**config.mk**
```make
export PLATFORM = ihp-sg13g2
export DESIGN_NAME = gen_st_multi
export DESIGN_NICKNAME = d
export VERILOG_FILES = /design/src/rtl/gen_st_multi.sv
export SDC_FILE = /design/constraint.sdc
export NUM_CORES = 1
export LEC_CHECK = 0
export ABC_AREA = 1
export BUFFER_PORTS_ARGS = -buffer_cell sg13g2_buf_2
export CORE_MARGIN = 20
export CORE_UTILIZATION = 45
export DETAILED_ROUTE_END_ITERATION = 10
export GPL_TIMING_DRIVEN = 0
export HOLD_SLACK_MARGIN = 0.05
export PLACE_DENSITY = 0.75
export SLEW_MARGIN = 40
export SYNTH_ARGS = -nofsm -noshare
export SYNTH_HDL_FRONTEND = slang
export SYNTH_SLANG_ARGS = --single-unit
```
**constraint.sdc**
```tcl
create_clock -name clk -period 1.7 [get_ports clk]
set_input_delay 0.255 -clock clk [delete_from_list [all_inputs] [get_ports clk]]
set_output_delay 0.255 -clock clk [all_outputs]
set_load 0.01 [all_outputs]
```
**src/rtl/gen_st_multi.sv**
```systemverilog
// gen_st_multi: multi-channel, phase-staggered strobe generator.
// Emits NCH one-cycle enables per programmable period, evenly spread over
// the period, in continuous (level-gated), burst or single-shot mode.
module gen_st_multi #(
  parameter int W   = 16,
  parameter int NCH = 4,
  parameter int S   = $clog2(NCH),
  parameter int BW  = 8
) (
  input  logic           clk,
  input  logic           rst,
  input  logic           en,
  input  logic           start,
  input  logic [1:0]     mode,
  input  logic [W-1:0]   period,
  input  logic [BW-1:0]  burst_len,
  output logic [NCH-1:0] ce_st,
  output logic           busy,
  output logic           done
);

  typedef enum logic {ST_IDLE = 1'b0, ST_RUN = 1'b1} state_t;

  localparam logic [1:0]    M_CONT   = 2'b00;
  localparam logic [1:0]    M_BURST  = 2'b01;
  localparam logic [1:0]    M_SINGLE = 2'b10;
  localparam logic [W-1:0]  NCH_W    = W'(NCH);
  localparam logic [BW-1:0] ONE_BW   = BW'(1);

  state_t        r_state;
  logic [W-1:0]  r_cb;
  logic [BW-1:0] r_rem;
  logic [W-1:0]  r_p_l;
  logic [1:0]    r_mode_l;
  logic          r_start_q;
  logic          r_done;

  state_t        w_state_nxt;
  logic [W-1:0]  w_cb_nxt;
  logic [BW-1:0] w_rem_nxt;
  logic          w_done_nxt;
  logic          w_load;
  logic          w_rise;
  logic          w_last;
  logic          w_gate;
  logic [W-1:0]  w_p_clamp;
  logic [W-1:0]  w_step;

  // Clamping the period to NCH keeps every channel offset distinct.
  assign w_p_clamp = (period < NCH_W) ? NCH_W : period;
  assign w_rise    = start & ~r_start_q;
  assign w_last    = (r_cb == (r_p_l - 1'b1));
  assign w_step    = r_p_l >> S;
  assign w_gate    = (r_mode_l != M_CONT) | en;
  assign done      = r_done;

  // State register plus counters, edge detector and done flag (async reset).
  always_ff @(posedge clk or posedge rst) begin
    if (rst) begin
      r_state   <= ST_IDLE;
      r_cb      <= '0;
      r_rem     <= '0;
      r_start_q <= 1'b0;
      r_done    <= 1'b0;
    end else begin
      r_state   <= w_state_nxt;
      r_cb      <= w_cb_nxt;
      r_rem     <= w_rem_nxt;
      r_start_q <= start;
      r_done    <= w_done_nxt;
    end
  end

  // Period and mode are captured only on entry to RUN and held until exit.
  always_ff @(posedge clk) begin
    if (w_load) begin
      r_p_l    <= w_p_clamp;
      r_mode_l <= mode;
    end
  end

  // Next-state logic: entry conditions, period counting and exit rules.
  always_comb begin
    w_state_nxt = r_state;
    w_cb_nxt    = r_cb;
    w_rem_nxt   = r_rem;
    w_done_nxt  = 1'b0;
    w_load      = 1'b0;
    case (r_state)
      ST_IDLE: begin
        w_cb_nxt = '0;
        if ((mode == M_CONT) && en) begin
          w_state_nxt = ST_RUN;
          w_load      = 1'b1;
        end else if ((mode == M_BURST) && w_rise && (burst_len != '0)) begin
          w_state_nxt = ST_RUN;
          w_load      = 1'b1;
          w_rem_nxt   = burst_len;
        end else if ((mode == M_SINGLE) && w_rise) begin
          w_state_nxt = ST_RUN;
          w_load      = 1'b1;
          w_rem_nxt   = ONE_BW;
        end
      end
      ST_RUN: begin
        w_cb_nxt = w_last ? '0 : (r_cb + 1'b1);
        if (r_mode_l == M_CONT) begin
          // Continuous mode drops out as soon as the gate or mode goes away.
          if (!en || (mode != M_CONT)) begin
            w_state_nxt = ST_IDLE;
            w_cb_nxt    = '0;
          end
        end else if (w_last) begin
          // Burst/single: count down whole periods, flag done on the last.
          w_rem_nxt = r_rem - 1'b1;
          if (r_rem == ONE_BW) begin
            w_state_nxt = ST_IDLE;
            w_done_nxt  = 1'b1;
          end
        end
      end
      default: w_state_nxt = ST_IDLE;
    endcase
  end

  // Outputs: busy in RUN, channel k strobes when the counter hits k*(P_l>>S).
  always_comb begin
    logic [W-1:0] off;
    off   = '0;
    ce_st = '0;
    busy  = (r_state == ST_RUN);
    for (int k = 0; k < NCH; k++) begin
      ce_st[k] = busy & w_gate & (r_cb == off);
      off      = off + w_step;
    end
  end

endmodule

```
**ihp-sg13g2_excerpts/config.mk**
```make
# Excerpt of ihp-sg13g2/config.mk
# The design's config.mk overrides what is set with ?=.
export DONT_USE_CELLS += \
sg13g2_lgcp_1 \
sg13g2_sighold \
sg13g2_slgcp_1 \
sg13g2_dfrbp_2
export CORE_MARGIN ?= 17.5
export PLACE_DENSITY ?= 0.65
export MIN_ROUTING_LAYER    ?= Metal2
export MAX_ROUTING_LAYER    ?= Metal5
```
**ihp-sg13g2_excerpts/tech.lef**
```lef
# Excerpt of ihp-sg13g2/lef/sg13g2_tech.lef
LAYER Metal2
  TYPE ROUTING ;
  DIRECTION VERTICAL ;
  PITCH 0.48 ;
  WIDTH 0.20 ;
END Metal2
LAYER Metal3
  TYPE ROUTING ;
  DIRECTION HORIZONTAL ;
  PITCH 0.42 ;
  WIDTH 0.20 ;
END Metal3
LAYER Metal4
  TYPE ROUTING ;
  DIRECTION VERTICAL ;
  PITCH 0.48 ;
  WIDTH 0.20 ;
END Metal4
LAYER Metal5
  TYPE ROUTING ;
  DIRECTION HORIZONTAL ;
  PITCH 0.42 ;
  WIDTH 0.20 ;
END Metal5
# Excerpt of ihp-sg13g2/lef/sg13g2_stdcell.lef
SITE CoreSite
  CLASS CORE ;
  SIZE 0.48 BY 3.78 ;
END CoreSite
```
**ihp-sg13g2_excerpts/setRC.tcl**
```tcl
# Excerpt of ihp-sg13g2/setRC.tcl
# Resistance in kohm and capacitance in pF, per um of wire. Final timing uses extracted values instead.
set_layer_rc -layer Metal2 -resistance 2.53519E-03 -capacitance 1.69121E-04
set_layer_rc -layer Metal3 -resistance 1.54329E-03 -capacitance 1.82832E-04
set_layer_rc -layer Metal4 -resistance 6.31424E-04 -capacitance 1.66454E-04
set_layer_rc -layer Metal5 -resistance 6.84051E-04 -capacitance 8.57431E-05
set_wire_rc -signal -resistance 2.07259E-03 -capacitance 1.73072E-04
set_wire_rc -clock -resistance 2.48603E-03 -capacitance 1.44812E-04
```
**ihp-sg13g2_excerpts/cells.lib**
```liberty
/* Parts of the Liberty data used for synthesis and timing (excerpt, values as in the source). It
   holds, for a selection of cell families, the type with the most total area after synthesis of the
   first run. Some cells of the worst setup path after layout of the first run are included. Delay
   tables are given for some arcs of that path, cut to the rows and columns near its slews and
   loads. The other tables are samples, cut to their first index points. Everything else is left
   out. */
/* ihp-sg13g2/lib/sg13g2_stdcell_typ_1p20V_25C.lib */
library (sg13g2_stdcell_typ_1p20V_25C) {
  delay_model : table_lookup;
  capacitive_load_unit (1,pf);
  leakage_power_unit : "1pW";
  time_unit : "1ns";
  voltage_unit : "1V";
  input_threshold_pct_fall : 50;
  input_threshold_pct_rise : 50;
  nom_temperature : 25;
  nom_voltage : 1.2;
  output_threshold_pct_fall : 50;
  output_threshold_pct_rise : 50;
  slew_lower_threshold_pct_fall : 20;
  slew_lower_threshold_pct_rise : 20;
  slew_upper_threshold_pct_fall : 80;
  slew_upper_threshold_pct_rise : 80;
  operating_conditions (sg13g2_stdcell_typ_1p20V_25C) {
    process : 1;
    temperature : 25;
    voltage : 1.2;
  }
  power_lut_template (POWER_7x7ds1) {
    variable_1 : input_transition_time;
    variable_2 : total_output_net_capacitance;
  }
  lu_table_template (TIMING_DELAY_7x7ds1) {
    variable_1 : input_net_transition;
    variable_2 : total_output_net_capacitance;
  }
  power_lut_template (passive_POWER_7x1ds1) {
    variable_1 : input_transition_time;
  }
  cell (sg13g2_buf_1) {
    area : 7.2576;
    pin (X) {
      direction : "output";
      function : "A";
      timing () {
        related_pin : "A";
        timing_sense : positive_unate;
        timing_type : combinational;
        cell_fall (TIMING_DELAY_7x7ds1) {
          index_1 ("0.0186, 0.0966");
          index_2 ("0.001, 0.0234");
          values ( \
            "0.0526983, 0.107891", \
            "0.0854813, 0.142136" \
          );
        }
      }
    }
    pin (A) {
      direction : "input";
      capacitance : 0.00226339;
    }
  }
  cell (sg13g2_buf_8) {
    area : 23.5872;
    pin (X) {
      direction : "output";
      function : "A";
      timing () {
        related_pin : "A";
        timing_sense : positive_unate;
        timing_type : combinational;
        cell_fall (TIMING_DELAY_7x7ds1) {
          index_1 ("0.0186, 0.0966, 0.174");
          index_2 ("0.001, 0.1872");
          values ( \
            "0.0630408, 0.128584", \
            "0.100198, 0.166951", \
            "0.124937, 0.193854" \
          );
        }
      }
    }
    pin (A) {
      direction : "input";
      capacitance : 0.00856578;
    }
  }
  cell (sg13g2_dfrbpq_1) {
    area : 48.9888;
    cell_leakage_power : 510.516;
    pin (Q) {
      direction : "output";
      function : "IQ";
    }
    pin (CLK) {
      direction : "input";
      capacitance : 0.00276968;
      internal_power () {
        rise_power (passive_POWER_7x1ds1) {
          index_1 ("0.0186, 0.0966");
          values ( \
            "0.0110468, 0.0106605" \
          );
        }
      }
    }
    pin (D) {
      direction : "input";
      capacitance : 0.00141962;
    }
    pin (RESET_B) {
      direction : "input";
      capacitance : 0.00508666;
    }
    ff (IQ,IQN) {
      clear : "RESET_B'";
      clocked_on : "CLK";
      next_state : "D";
    }
  }
  cell (sg13g2_dfrbpq_2) {
    area : 50.8032;
    pin (Q) {
      direction : "output";
      function : "IQ";
      timing () {
        related_pin : "CLK";
        timing_sense : non_unate;
        timing_type : rising_edge;
        cell_fall (TIMING_DELAY_7x7ds1) {
          index_1 ("0.0186, 0.0966");
          index_2 ("0.001, 0.0468");
          values ( \
            "0.166796, 0.229169", \
            "0.204373, 0.266674" \
          );
        }
      }
    }
    pin (CLK) {
      direction : "input";
      capacitance : 0.00277906;
    }
    pin (D) {
      direction : "input";
      capacitance : 0.00142328;
    }
    pin (RESET_B) {
      direction : "input";
      capacitance : 0.00513072;
    }
    ff (IQ,IQN) {
      clear : "RESET_B'";
      clocked_on : "CLK";
      next_state : "D";
    }
  }
  cell (sg13g2_inv_1) {
    area : 5.4432;
    cell_leakage_power : 63.0032;
    pin (Y) {
      direction : "output";
      function : "!(A)";
    }
    pin (A) {
      direction : "input";
      capacitance : 0.00286745;
    }
  }
  cell (sg13g2_nand2_1) {
    area : 7.2576;
    cell_leakage_power : 81.2456;
    pin (Y) {
      direction : "output";
      function : "!(A*B)";
      timing () {
        related_pin : "A";
        timing_sense : negative_unate;
        timing_type : combinational;
        cell_fall (TIMING_DELAY_7x7ds1) {
          index_1 ("0.0186, 0.0966");
          index_2 ("0.001, 0.0234");
          values ( \
            "0.0301493, 0.124142", \
            "0.0529312, 0.165599" \
          );
        }
      }
      timing () {
        related_pin : "B";
        timing_sense : negative_unate;
        timing_type : combinational;
        cell_fall (TIMING_DELAY_7x7ds1) {
          index_1 ("0.0186, 0.0966, 0.174");
          index_2 ("0.001, 0.0234");
          values ( \
            "0.0350609, 0.128175", \
            "0.0596944, 0.16506", \
            "0.0739712, 0.196359" \
          );
        }
      }
      internal_power () {
        related_pin : "B";
        rise_power (POWER_7x7ds1) {
          index_1 ("0.0186, 0.0966, 0.174");
          index_2 ("0.001, 0.0234");
          values ( \
            "0.00191815, 0.00206323", \
            "0.00176814, 0.00192937", \
            "0.00188254, 0.00186873" \
          );
        }
      }
    }
    pin (A) {
      direction : "input";
      capacitance : 0.00288593;
    }
    pin (B) {
      direction : "input";
      capacitance : 0.00297812;
    }
  }
  cell (sg13g2_nor2_1) {
    area : 7.2576;
    cell_leakage_power : 82.9235;
    pin (Y) {
      direction : "output";
      function : "!(A+B)";
    }
    pin (A) {
      direction : "input";
      capacitance : 0.00304068;
    }
    pin (B) {
      direction : "input";
      capacitance : 0.00291906;
    }
  }
  cell (sg13g2_nor2_2) {
    area : 10.8864;
    pin (Y) {
      direction : "output";
      function : "!(A+B)";
      timing () {
        related_pin : "B";
        timing_sense : negative_unate;
        timing_type : combinational;
        cell_rise (TIMING_DELAY_7x7ds1) {
          index_1 ("0.0186, 0.0966");
          index_2 ("0.001, 0.0234");
          values ( \
            "0.0310609, 0.0993172", \
            "0.0515849, 0.133242" \
          );
        }
      }
    }
    pin (A) {
      direction : "input";
      capacitance : 0.00580332;
    }
    pin (B) {
      direction : "input";
      capacitance : 0.00560432;
    }
  }
  cell (sg13g2_o21ai_1) {
    area : 9.072;
    pin (Y) {
      direction : "output";
      function : "!((A1+A2)*B1)";
      timing () {
        related_pin : "A2";
        timing_sense : negative_unate;
        timing_type : combinational;
        cell_rise (TIMING_DELAY_7x7ds1) {
          index_1 ("0.0186, 0.0966");
          index_2 ("0.001, 0.0234, 0.039");
          values ( \
            "0.0584838, 0.216364, 0.323736", \
            "0.0878974, 0.251992, 0.359716" \
          );
        }
      }
    }
    pin (A1) {
      direction : "input";
      capacitance : 0.00337155;
    }
    pin (A2) {
      direction : "input";
      capacitance : 0.0033406;
    }
    pin (B1) {
      direction : "input";
      capacitance : 0.00320963;
    }
  }
  cell (sg13g2_xnor2_1) {
    area : 14.5152;
    cell_leakage_power : 194.767;
    pin (Y) {
      direction : "output";
      function : "!(A^B)";
    }
    pin (A) {
      direction : "input";
      capacitance : 0.00562179;
    }
    pin (B) {
      direction : "input";
      capacitance : 0.00508831;
    }
  }
}
```
* The excerpt's cells in the synthesized netlist of the first run *
cells by type
  cell              number  total area (um^2)
  dfrbpq_1          45      2204.5
  nand2_1           128     929.0
  xnor2_1           46      667.7
  nor2_1            47      341.1
  inv_1             57      310.3
  o21ai_1           34      308.4
  buf_1             13      94.3
  buf_8             4       94.3
  nor2_2            1       10.9
  other types (22)  199     2100.7
  all cells         574     7061.3

* Slew, load and delay along the final worst setup path of the first run *
Loads are pin plus wire capacitance. Wire resistance can move a delay away from a plain table lookup.

launch
  path type = register to output
  launch clock arrival = 0.2413 ns

arcs
  cell      pins      edge in and out  wire delay to the input (ns)  slew at the input (ns)  output load (pF)  cell delay (ns)
  dfrbpq_2  CLK to Q  rise to fall     0.0000                        0.0584                  0.0138            0.2034
  buf_8     A to X    fall to fall     0.0001                        0.0343                  0.0397            0.0840
  buf_1     A to X    fall to fall     0.0001                        0.0298                  0.0107            0.0812
  o21ai_1   A2 to Y   fall to rise     0.0002                        0.0419                  0.0129            0.1520
  nand2_2   A to Y    rise to fall     0.0002                        0.1578                  0.0149            0.1005
  nand2_2   A to Y    fall to rise     0.0002                        0.0758                  0.0241            0.0761
  nand3_1   A to Y    rise to fall     0.0003                        0.0664                  0.0139            0.1419
  nand2_1   A to Y    fall to rise     0.0002                        0.1376                  0.0038            0.0614
  nand2_1   A to Y    rise to fall     0.0000                        0.0475                  0.0088            0.0739
  nand2_1   A to Y    fall to rise     0.0000                        0.0642                  0.0069            0.0551
  nand2_1   A to Y    rise to fall     0.0001                        0.0570                  0.0046            0.0577
  nand2_1   A to Y    fall to rise     0.0000                        0.0460                  0.0063            0.0471
  nand2_1   B to Y    rise to fall     0.0001                        0.0445                  0.0065            0.0672
  nor2_2    B to Y    fall to rise     0.0001                        0.0557                  0.0052            0.0548
  nand3_1   A to Y    rise to fall     0.0000                        0.0452                  0.0073            0.0919
  nor2_1    B to Y    fall to rise     0.0001                        0.0843                  0.0036            0.0714
  nand2_1   A to Y    rise to fall     0.0000                        0.0595                  0.0040            0.0560
  nor2b_1   A to Y    fall to rise     0.0000                        0.0413                  0.0042            0.0618
  buf_2     A to X    rise to rise     0.0000                        0.0562                  0.0130            0.0926

end of the path
  arrival time = 1.8735 ns
  required time = 1.4450 ns
  slack = -0.4285 ns

==> results.yml, run 1 <==
floorplan:
  die_area_mm2: 0.0273
  initial_core_util_pct: 46.8
  io_pins: 36
  tap_cells: 0
  die_h_um: 165
  fp.dieW_um: 165
  rows: 32
  design.core.area_mm2: 0.0151
clock_network:
  cts_tree: "built"
  numCtsBuffers: 9
  cts-root-buf: "buf_4"
  htreeDepth: 3
  hold_buffers: 0
  cts_buffer_depth: 2
  cts_num_sinks: 45
  path_clk_slew_ns: 0.06
  clock_latency_ns: 0.24
setup_path:
  cp_cell_sequence: "buf_8, buf_1, o21ai_1, nand2_2, nand2_2, nand3_1, nand2_1, nand2_1, nand2_1, nand2_1, nand2_1, nand2_1, nor2_2, nand3_1, nor2_1, nand2_1, nor2b_1, buf_2"
  crit_type: "reg2out"
  endpoint_kind: "primary output"
  worst_path_most_repeated_cell: "nand2_1"
  crit_path_max_fanout: 7
  startpoint_type: "register"
  cp_slowest_stage_delay_ns: 0.20
  required_ns: 1.44
  crit_slowest_cell: "dfrbpq_2"
  crit_arrival_ns: 1.87
cells_and_area:
  syn_to_final_growth_pct: 23.1
  multi_input_area_mm2: 0.00442
  final_cell_mix: "nand2_1 (102), nand3_1 (62), inv_1 (55)"
  final_nets: 727
  final_common_cell: "nand2_1"
  stdcell_count: 698
  diodes: 0
  layout-drive-gt1-share_pct: 25.6
  stdcell_area_mm2: 0.00869
  num-fill-cells: 884
  seqCellArea_mm2: 0.00223
  final_util_pct: 57.6
hold_path:
  hp-class: "in2reg"
status:
  violations: "setup timing"
  status: "finished with violations"
routing:
  firstDrtPassIters: 5
  wire_per_inst_um: 24.7
  drt_iter0_drc: 317
  wirelength_um: 17200
  vias_per_cell: 6.29
  antenna_left: 0
  drcViolationCount: 0
  vias: 4393
logic_synthesis:
  ys.flop_type: "dfrbpq_1"
  synth-seq-cells: 45
  synthesis.area_mm2: 0.00706
  synthDistinctLibCells: 31
  synth_top_area_share_pct: 31.2
  synthCells: 574
  seq_area_frac_synth_pct: 31.2
  yosysTopAreaCell: "dfrbpq_1"
  synth_area_leaders: "dfrbpq_1 (31%), nand2_1 (13%), xnor2_1 (9.5%)"
  yosysWarnings: 1
  postSynthAreaPerCell_um2: 12.3
place:
  io_buffers: 35
  dpl-instance-area_mm2: 0.00766
  dp_hpwl_um: 12500
  gp_congestion: 0.523
  post-place-ws_ns: -0.623
  dp_cells: 648
grt:
  grt_pass1_vias: 4220
  grt_use_total_pct: 8.69
  grtUsagemetal4_pct: 1.19
  metal3_usage_pct: 12.4
  grt.overflow.total: 0
  grt_pass1_wl_um: 27100
  grt_antenna_before_repair: 0
  busiest_layer: "Metal2"
  grt_max_degree: 9
  grt_use_metal2_pct: 22.5
sta:
  final-max-slew-violation-count: 0
  period_share_pct: 125
  finClkSkew_ns: 0.0134
  fmax_mhz: 470
  slew_headroom_pct: 83.0
  rsz0062_at_grt: "true"
  period_needed_ns: 2.13
  setup_viol: 28
  drv_fanout: 0
  worst_pin_slew_ns: 0.427
  fin_ws_ns: -0.428
  finalHoldViolCount: 0
job:
  maxCapViolations: 0
power_and_ir_drop:
  ir_drop_uv: 20200
  power.total_mw: 6.01
  power.density_mw_per_mm2: 691
  leakage_nw: 442
-- Yosys cell counts (2+ instances only) --
cell type	number
nand3b_1	2
buf_4	12
inv_1	57
a21oi_1	19
inv_2	5
nand2_1	128
nand3_1	62
nor3_2	7
dfrbpq_1	45
nand4_1	11
nor3_1	14
buf_8	4
o21ai_1	34
a21o_1	4
xnor2_1	46
nor2_1	47
nor2b_1	7
nand2b_1	5
nor4_1	17
mux2_1	3
buf_1	13
nand2_2	8
xor2_1	7
a22oi_1	10
-- state kept, by name, summed over array words and instances, names as in the netlist --
name,cells
r_start_q,1
r_mode_l,2
busy,1
r_cb,16
done,1
r_p_l,16
r_rem,8
-- worst paths after layout --
| kind | depth (start not counted) | to | slack [ns] | startpoint |
|---|---|---|---|---|
| worst min register to register | 1 | r_cb[0] | 0.29 | r_cb[0] |
| worst min-delay path | 1 | r_start_q | 0.11 | start |
| worst max-delay path | 18 | ce_st[3] | -0.43 | r_p_l[5] |
| max in group asynchronous | 4 | done | 0.88 | rst |
| min in group asynchronous | 3 | r_cb[5] | 0.43 | rst |
| worst max register to register | 18 | r_rem[6] | -0.27 | r_p_l[2] |
-- area by class of cell --
cell class | count | area share, %
multi-input cells | 435 | 50.9
flip-flops and latches | 45 | 25.6
repair buffers | 105 | 12.7
inverters | 63 | 4.26
plain buffers | 20 | 3.32
clock buffers | 9 | 1.50
tie cells | 18 | 1.50
clock inverters | 3 | 0.188
-- what timing repair did --
action	4_1_cts	5_1_grt
gates cloned	0	0
setup buffers	48	9
setup endpoints to repair	44	43
pin swaps	47	31
endpoints found under the hold margin	0	0
resized for setup	86	39
-- routing by layer --
metal / share of wire (%) / wire (µm)
Metal5: 0.16 / 27
Metal4: 9.1 / 1570
Metal3: 39 / 6800
Metal2: 51 / 8830
-- logic make-up after synthesis --
kind of cell	count (synthesis)	share of synthesized area [%]
and+or+nand+nor	311	37.4
xor gates and xnor gates	53	10.9
other	1	0.103
muxes	3	0.771
AOI/OAI and AO/OA	68	9.27
buffers and inverters	93	10.3
DFF	45	31.2
-- metrics by stage --
stage                     hold slack (ns)  TNS (ns)
after CTS                          0.0892     -4.01
after global routing               0.0760     -8.15
after detailed placement            0.308    -15.97
after floorplan                     0.287         0
after global placement              0.303     -6.13
final                               0.106     -5.16
-- report_power, final --
| part | internal [mW] | total, mW | switching [mW] |
|---|---|---|---|
| sequential | 1.88 | 2.06 | 0.180 |
| combinational | 1.51 | 3.49 | 1.98 |
| clock | 0.200 | 0.456 | 0.255 |
| total | 3.59 | 6.01 | 2.41 |
-- critical path, delay by kind of cell (launching register included) --
kind | cells | cell delay (ns)
and+or+nand+nor | 14 | 1.02
DFF | 1 | 0.20
buffers and inverters | 3 | 0.25
AOI/OAI and AO/OA | 1 | 0.15
No activity file was read; power rests on OpenSTA's default activity.
==> inputs of run 2 (changes only) <==
BUFFER_PORTS_ARGS = not set   (was -buffer_cell sg13g2_buf_2)
DONT_BUFFER_PORTS = 1   (was not set)
PLACE_DENSITY = 0.72   (was 0.75)
==> run 2 against run 1 <==
The run still ends with setup timing unresolved. Maximum frequency grew 4.5%. Sequential share of layout area rose by 0.98 points. First-iteration DRC count fell by 1.6%. Largest cell class unchanged. Highest routed layer unchanged.
==> results.yml, run 2 (same netlist as run 1, synthesis figures left out) <==
status:
  status: "finished with violations"
  violations: "setup timing"
setup_path:
  crit_path_max_fanout: 7
  cp_cell_sequence: "xor2_1, nand3_1, nand2_1, nand2b_1, nand2_2, nand3_1, nor2_1, nand3_1, nor2_1, nand2_1, nor2_2, nand3_1, nor2_1, nand2_1, nor2b_2"
  crit_family: "simple AND/OR/NAND/NOR gates"
  required_ns: 1.44
  worst_path_most_repeated_cell: "nand3_1"
  crit_type: "reg2out"
  cp_slowest_stage_delay_ns: 0.24
  crit_buf_inv: 0
  startpoint_type: "register"
  crit_slowest_cell: "dfrbpq_2"
  r2r_slack_ns: -0.29
  crit_arrival_ns: 1.78
  endpoint_kind: "primary output"
routing:
  vias: 4195
  antenna_left: 0
  metal3WireLength_um: 6770
  wirelength_um: 16300
  metal2Wirelength_um: 8150
  metal4_length_um: 1320
  vias_per_cell: 6.39
  drt_iter0_drc: 312
  firstDrtPassIters: 5
  wire_per_inst_um: 24.8
  drcViolationCount: 0
clock_network:
  cts_num_sinks: 45
  htreeDepth: 3
  cts_tree: "built"
  numCtsBuffers: 9
  path_clk_slew_ns: 0.06
  cts_buffer_depth: 2
  clock_latency_ns: 0.24
  cts-root-buf: "buf_4"
sta:
  setup_viol: 27
  hold_ws_ns: 0.123
  finClkSkew_ns: 0.0127
  period_share_pct: 120
  fmax_mhz: 491
  finalHoldViolCount: 0
  final-max-slew-violation-count: 0
  fin_ws_ns: -0.337
  worst_pin_slew_ns: 0.464
  slew_headroom_pct: 81.5
  rsz0062_at_grt: "true"
  period_needed_ns: 2.04
  drv_fanout: 0
cells_and_area:
  syn_to_final_growth_pct: 18.3
  final_cell_mix: "nand2_1 (101), nand3_1 (62), inv_1 (54)"
  reg_top3: "r_cb (16), r_p_l (16), r_rem (8)"
  layout-drive-gt1-share_pct: 21.2
  diodes: 0
  final_nets: 686
  final_common_cell: "nand2_1"
power_and_ir_drop:
  ir_drop_uv: 12900
  power.total_mw: 5.87
  leakage_nw: 461
  p_comb_share_pct: 57.2
  sw_frac_of_total_pct: 40.0
  power.sequential.fraction_pct: 35.3
  power.density_mw_per_mm2: 703
  clkPwrFrac_pct: 7.6
  p_sw_mw: 2.35
  internal_power_mw: 3.53
grt:
  grt_max_degree: 9
  grt_antenna_before_repair: 0
  grt_use_total_pct: 8.10
  grt_pass1_wl_um: 25100
  grt_pass1_vias: 3955
  grt.overflow.total: 0
floorplan:
  tap_cells: 0
  io_pins: 36
  fp.dieW_um: 165
  die_area_mm2: 0.0273
  die_h_um: 165
  rows: 32
  design.core.area_mm2: 0.0151
  initial_core_util_pct: 46.8
place:
  io_buffers: 0
  gp_congestion: 0.520
  dp_hpwl_um: 12300
hold_path:
  hp-class: "in2reg"
job:
  maxCapViolations: 0
## run 2: final timing paths
path                                 from       end  cells after the start
max in group asynchronous             rst  r_cb[14]                      3
worst max register to register   r_p_l[2]  r_rem[7]                     18
worst min-delay path            period[3]  r_p_l[3]                      2
worst max-delay path             r_p_l[6]  ce_st[3]                     15
worst min register to register   r_rem[6]  r_rem[6]                      2
min in group asynchronous             rst   r_cb[5]                      2
## run 2: worst reg2reg max path: cells and delay by family, from the launching register on
kind | cells | stage delay (ns)
compound gates | 2 | 0.28
simple gates | 10 | 0.89
flops | 1 | 0.21
buf+inv | 6 | 0.51
## run 2: metrics by stage
| stage | util [%] | setup TNS (ns) | worst slack, ns | instance area [µm²] | std cells |
|---|---|---|---|---|---|
| floorplan | - | 0 | 0.0310 | 7190 | 591 |
| global placement | 47.6 | -5.82 | -0.262 | 7190 | 591 |
| detailed placement | 48.7 | -15.80 | -0.629 | 7340 | 613 |
| CTS | 54.0 | -6.08 | -0.354 | 8150 | 647 |
| global route | 55.3 | -9.17 | -0.537 | 8350 | 657 |
| finish | 55.3 | -6.31 | -0.337 | 8350 | 657 |
## run 2: repair_timing
action | CTS | global route
endpoints found under the setup margin | 44 | 43
pin swaps | 34 | 37
hold buffers | 1 | 0
resized for setup | 84 | 39
hold endpoints to repair | 1 | 0
setup buffers | 28 | 14
## run 2: area by class of cell
type                            instances  area (µm²)
Timing Repair Buffer                   64         762
Inverter                               63         379
Fill cell                             881        6740
Multi-Input combinational cell        435        4430
Buffer                                 20         278
Sequential cell                        45        2220
Tie cell                               18         131
Clock buffer                            9         131
Clock inverter                          3        16.3
## run 2: power by group through the flow
stage,logic (mW),registers (mW),clock network [mW]
2_1_floorplan,2.19,1.98,0
3_3_place_gp,2.62,2.01,0
3_5_place_dp,2.77,2.02,0
4_1_cts,3.15,2.04,0.459
5_1_grt,3.65,2.10,0.502
6_report,3.36,2.07,0.445
## run 2: per-layer routing
layer	GRT usage [%]	part of all wire, %	vias to the layer above
Metal1	-	-	2051
Metal2	20.9	50	1936
Metal4	0.538	8.1	4
Metal3	12.0	42	204
Metal5	0	0.27	-
==> inputs of run 3 (changes only) <==
PLACE_DENSITY = 0.73   (was 0.72)
==> run 3 against run 2 <==
The flow still finishes with violations (setup timing). First-iteration DRC count did not move. Combinational power down 3%. Worst setup slack got worse by 0.021 ns. Sequential power barely moved. Clock skew is 0.0015 ns lower. Sequential cell count unchanged. Maximum frequency shrank 1.0%. Design area hardly changed. Power is 1.4% lower. Wire length is 2.4% higher. Global-route usage rose by 0.20 points. Via count grew 0.64%.
==> results.yml, run 3 (same netlist as run 1, synthesis figures left out) <==
cells_and_area:
  final_nets: 686
  diodes: 0
  layout-drive-gt1-share_pct: 19.8
  final_cell_mix: "nand2_1 (107), nand3_1 (62), inv_1 (56)"
  num-fill-cells: 855
  final_common_cell: "nand2_1"
  reg_top3: "r_cb (16), r_p_l (16), r_rem (8)"
  syn_to_final_growth_pct: 18.2
power_and_ir_drop:
  power.density_mw_per_mm2: 694
  ir_drop_uv: 16000
  power.total_mw: 5.79
  leakage_nw: 467
floorplan:
  design.core.area_mm2: 0.0151
  die_area_mm2: 0.0273
  die_h_um: 165
  fp.dieW_um: 165
  initial_core_util_pct: 46.8
  rows: 32
  tap_cells: 0
  io_pins: 36
sta:
  finClkSkew_ns: 0.0111
  period_share_pct: 121
  final-max-slew-violation-count: 0
  fin_ws_ns: -0.358
  setup_viol: 27
  drv_fanout: 0
  finalHoldViolCount: 0
  fin_setup_tns_ns: -5.59
  slew_headroom_pct: 81.6
  rsz0062_at_grt: "true"
  period_needed_ns: 2.06
  fmax_mhz: 486
  worst_pin_slew_ns: 0.462
setup_path:
  r2r_slack_ns: -0.26
  crit_arrival_ns: 1.80
  r2r-end: "r_rem[0]"
  reg2reg_depth: 15
  startpoint_type: "register"
  required_ns: 1.44
  endpoint_kind: "primary output"
  crit_path_start: "r_p_l[3]"
  crit_path_max_fanout: 7
  r2r-start: "r_p_l[2]"
  crit_type: "reg2out"
routing:
  vias: 4222
  wirelength_um: 16700
  firstDrtPassIters: 5
  vias_per_cell: 6.43
  antenna_left: 0
  drcViolationCount: 0
  wire_per_inst_um: 25.4
  drt_iter0_drc: 312
place:
  gp_congestion: 0.531
  dp_hpwl_um: 12400
  io_buffers: 0
clock_network:
  cts_buffer_depth: 2
  htreeDepth: 3
  path_clk_slew_ns: 0.05
  cts_num_sinks: 45
  clock_latency_ns: 0.24
  cts-root-buf: "buf_4"
  cts_tree: "built"
  numCtsBuffers: 9
grt:
  grt_use_metal2_pct: 20.5
  grt.overflow.total: 0
  grt_use_total_pct: 8.30
  grt_antenna_before_repair: 0
  busiest_layer: "Metal2"
  grt_max_degree: 9
  grtUsagemetal4_pct: 0.572
  grt_pass1_vias: 4068
  metal3_usage_pct: 13.0
  grt_pass1_wl_um: 25700
hold_path:
  hold_end: "r_p_l[5]"
  hold_path.startpoint: "period[5]"
  hp-class: "in2reg"
  hold_depth: 2
job:
  maxCapViolations: 0
status:
  violations: "setup timing"
  status: "finished with violations"
==> run 3: per-layer routing <==
metal	up-vias	wire length (µm)
Metal5	-	50
Metal4	9	1280
Metal3	220	7110
Metal2	1935	8240
Metal1	2058	-
==> run 3: layout make-up <==
cell class / count / area [µm²] / area share (%)
timing repair buffer: 63 / 769 / 9.22
multi-input combinational: 435 / 4400 / 52.7
inverter: 63 / 379 / 4.54
tie: 18 / 131 / 1.56
buffer: 21 / 299 / 3.59
sequential: 45 / 2220 / 26.6
clock inverter: 3 / 16.3 / 0.196
clock buffer: 9 / 131 / 1.56
==> run 3: timing repair <==
action	in CTS	in global routing
hold buffers	1	0
gates cloned	0	0
setup buffers	27	14
hold endpoints to repair	1	0
gates resized for setup	85	27
pin swaps	35	35
endpoints found under the setup margin	43	43
==> run 3: where the power goes <==
part           switching (mW)  internal (mW)  total, mW
clock network           0.259          0.200      0.460
registers               0.184           1.88       2.06
logic                    1.87           1.40       3.27
total                    2.32           3.48       5.79
==> run 3: how the worst max path moves through the flow <==
stage	endpoint	slack (ns)	cells past startpoint
4_1_cts	ce_st[3]	-0.33	16
3_5_place_dp	r_cb[4]	-0.67	16
6_report	ce_st[3]	-0.36	17
5_1_grt	ce_st[3]	-0.51	17
2_1_floorplan	r_rem[0]	0.03	15
3_3_place_gp	r_rem[4]	-0.28	15
==> run 3: worst max-delay path, cell delays in order (launching register included) <==
cell	delay (ns)
dfrbpq_1	0.19
buf_4	0.12
nand2_2	0.06
nand2_2	0.06
nand3_1	0.14
nand2_1	0.07
nand2b_1	0.08
nand2_1	0.05
nand3_1	0.10
nor2_2	0.09
nand3_1	0.08
nor2_1	0.07
nand2_1	0.08
nor2_2	0.05
nand3_1	0.11
nor2_1	0.08
nand2_1	0.07
nor2b_2	0.08
==> run 3: stage by stage <==
step / setup WS [ns] / utilization, % / instances / hold slack [ns] / cell area (µm²)
CTS: -0.328 / 54.0 / 644 / 0.101 / 8160
detailed placement: -0.668 / 48.7 / 613 / 0.288 / 7340
finish: -0.358 / 55.3 / 657 / 0.120 / 8350
global route: -0.507 / 55.3 / 657 / 0.102 / 8350
floorplan: 0.0310 / - / 591 / 0.287 / 7190
global placement: -0.277 / 47.6 / 591 / 0.288 / 7190
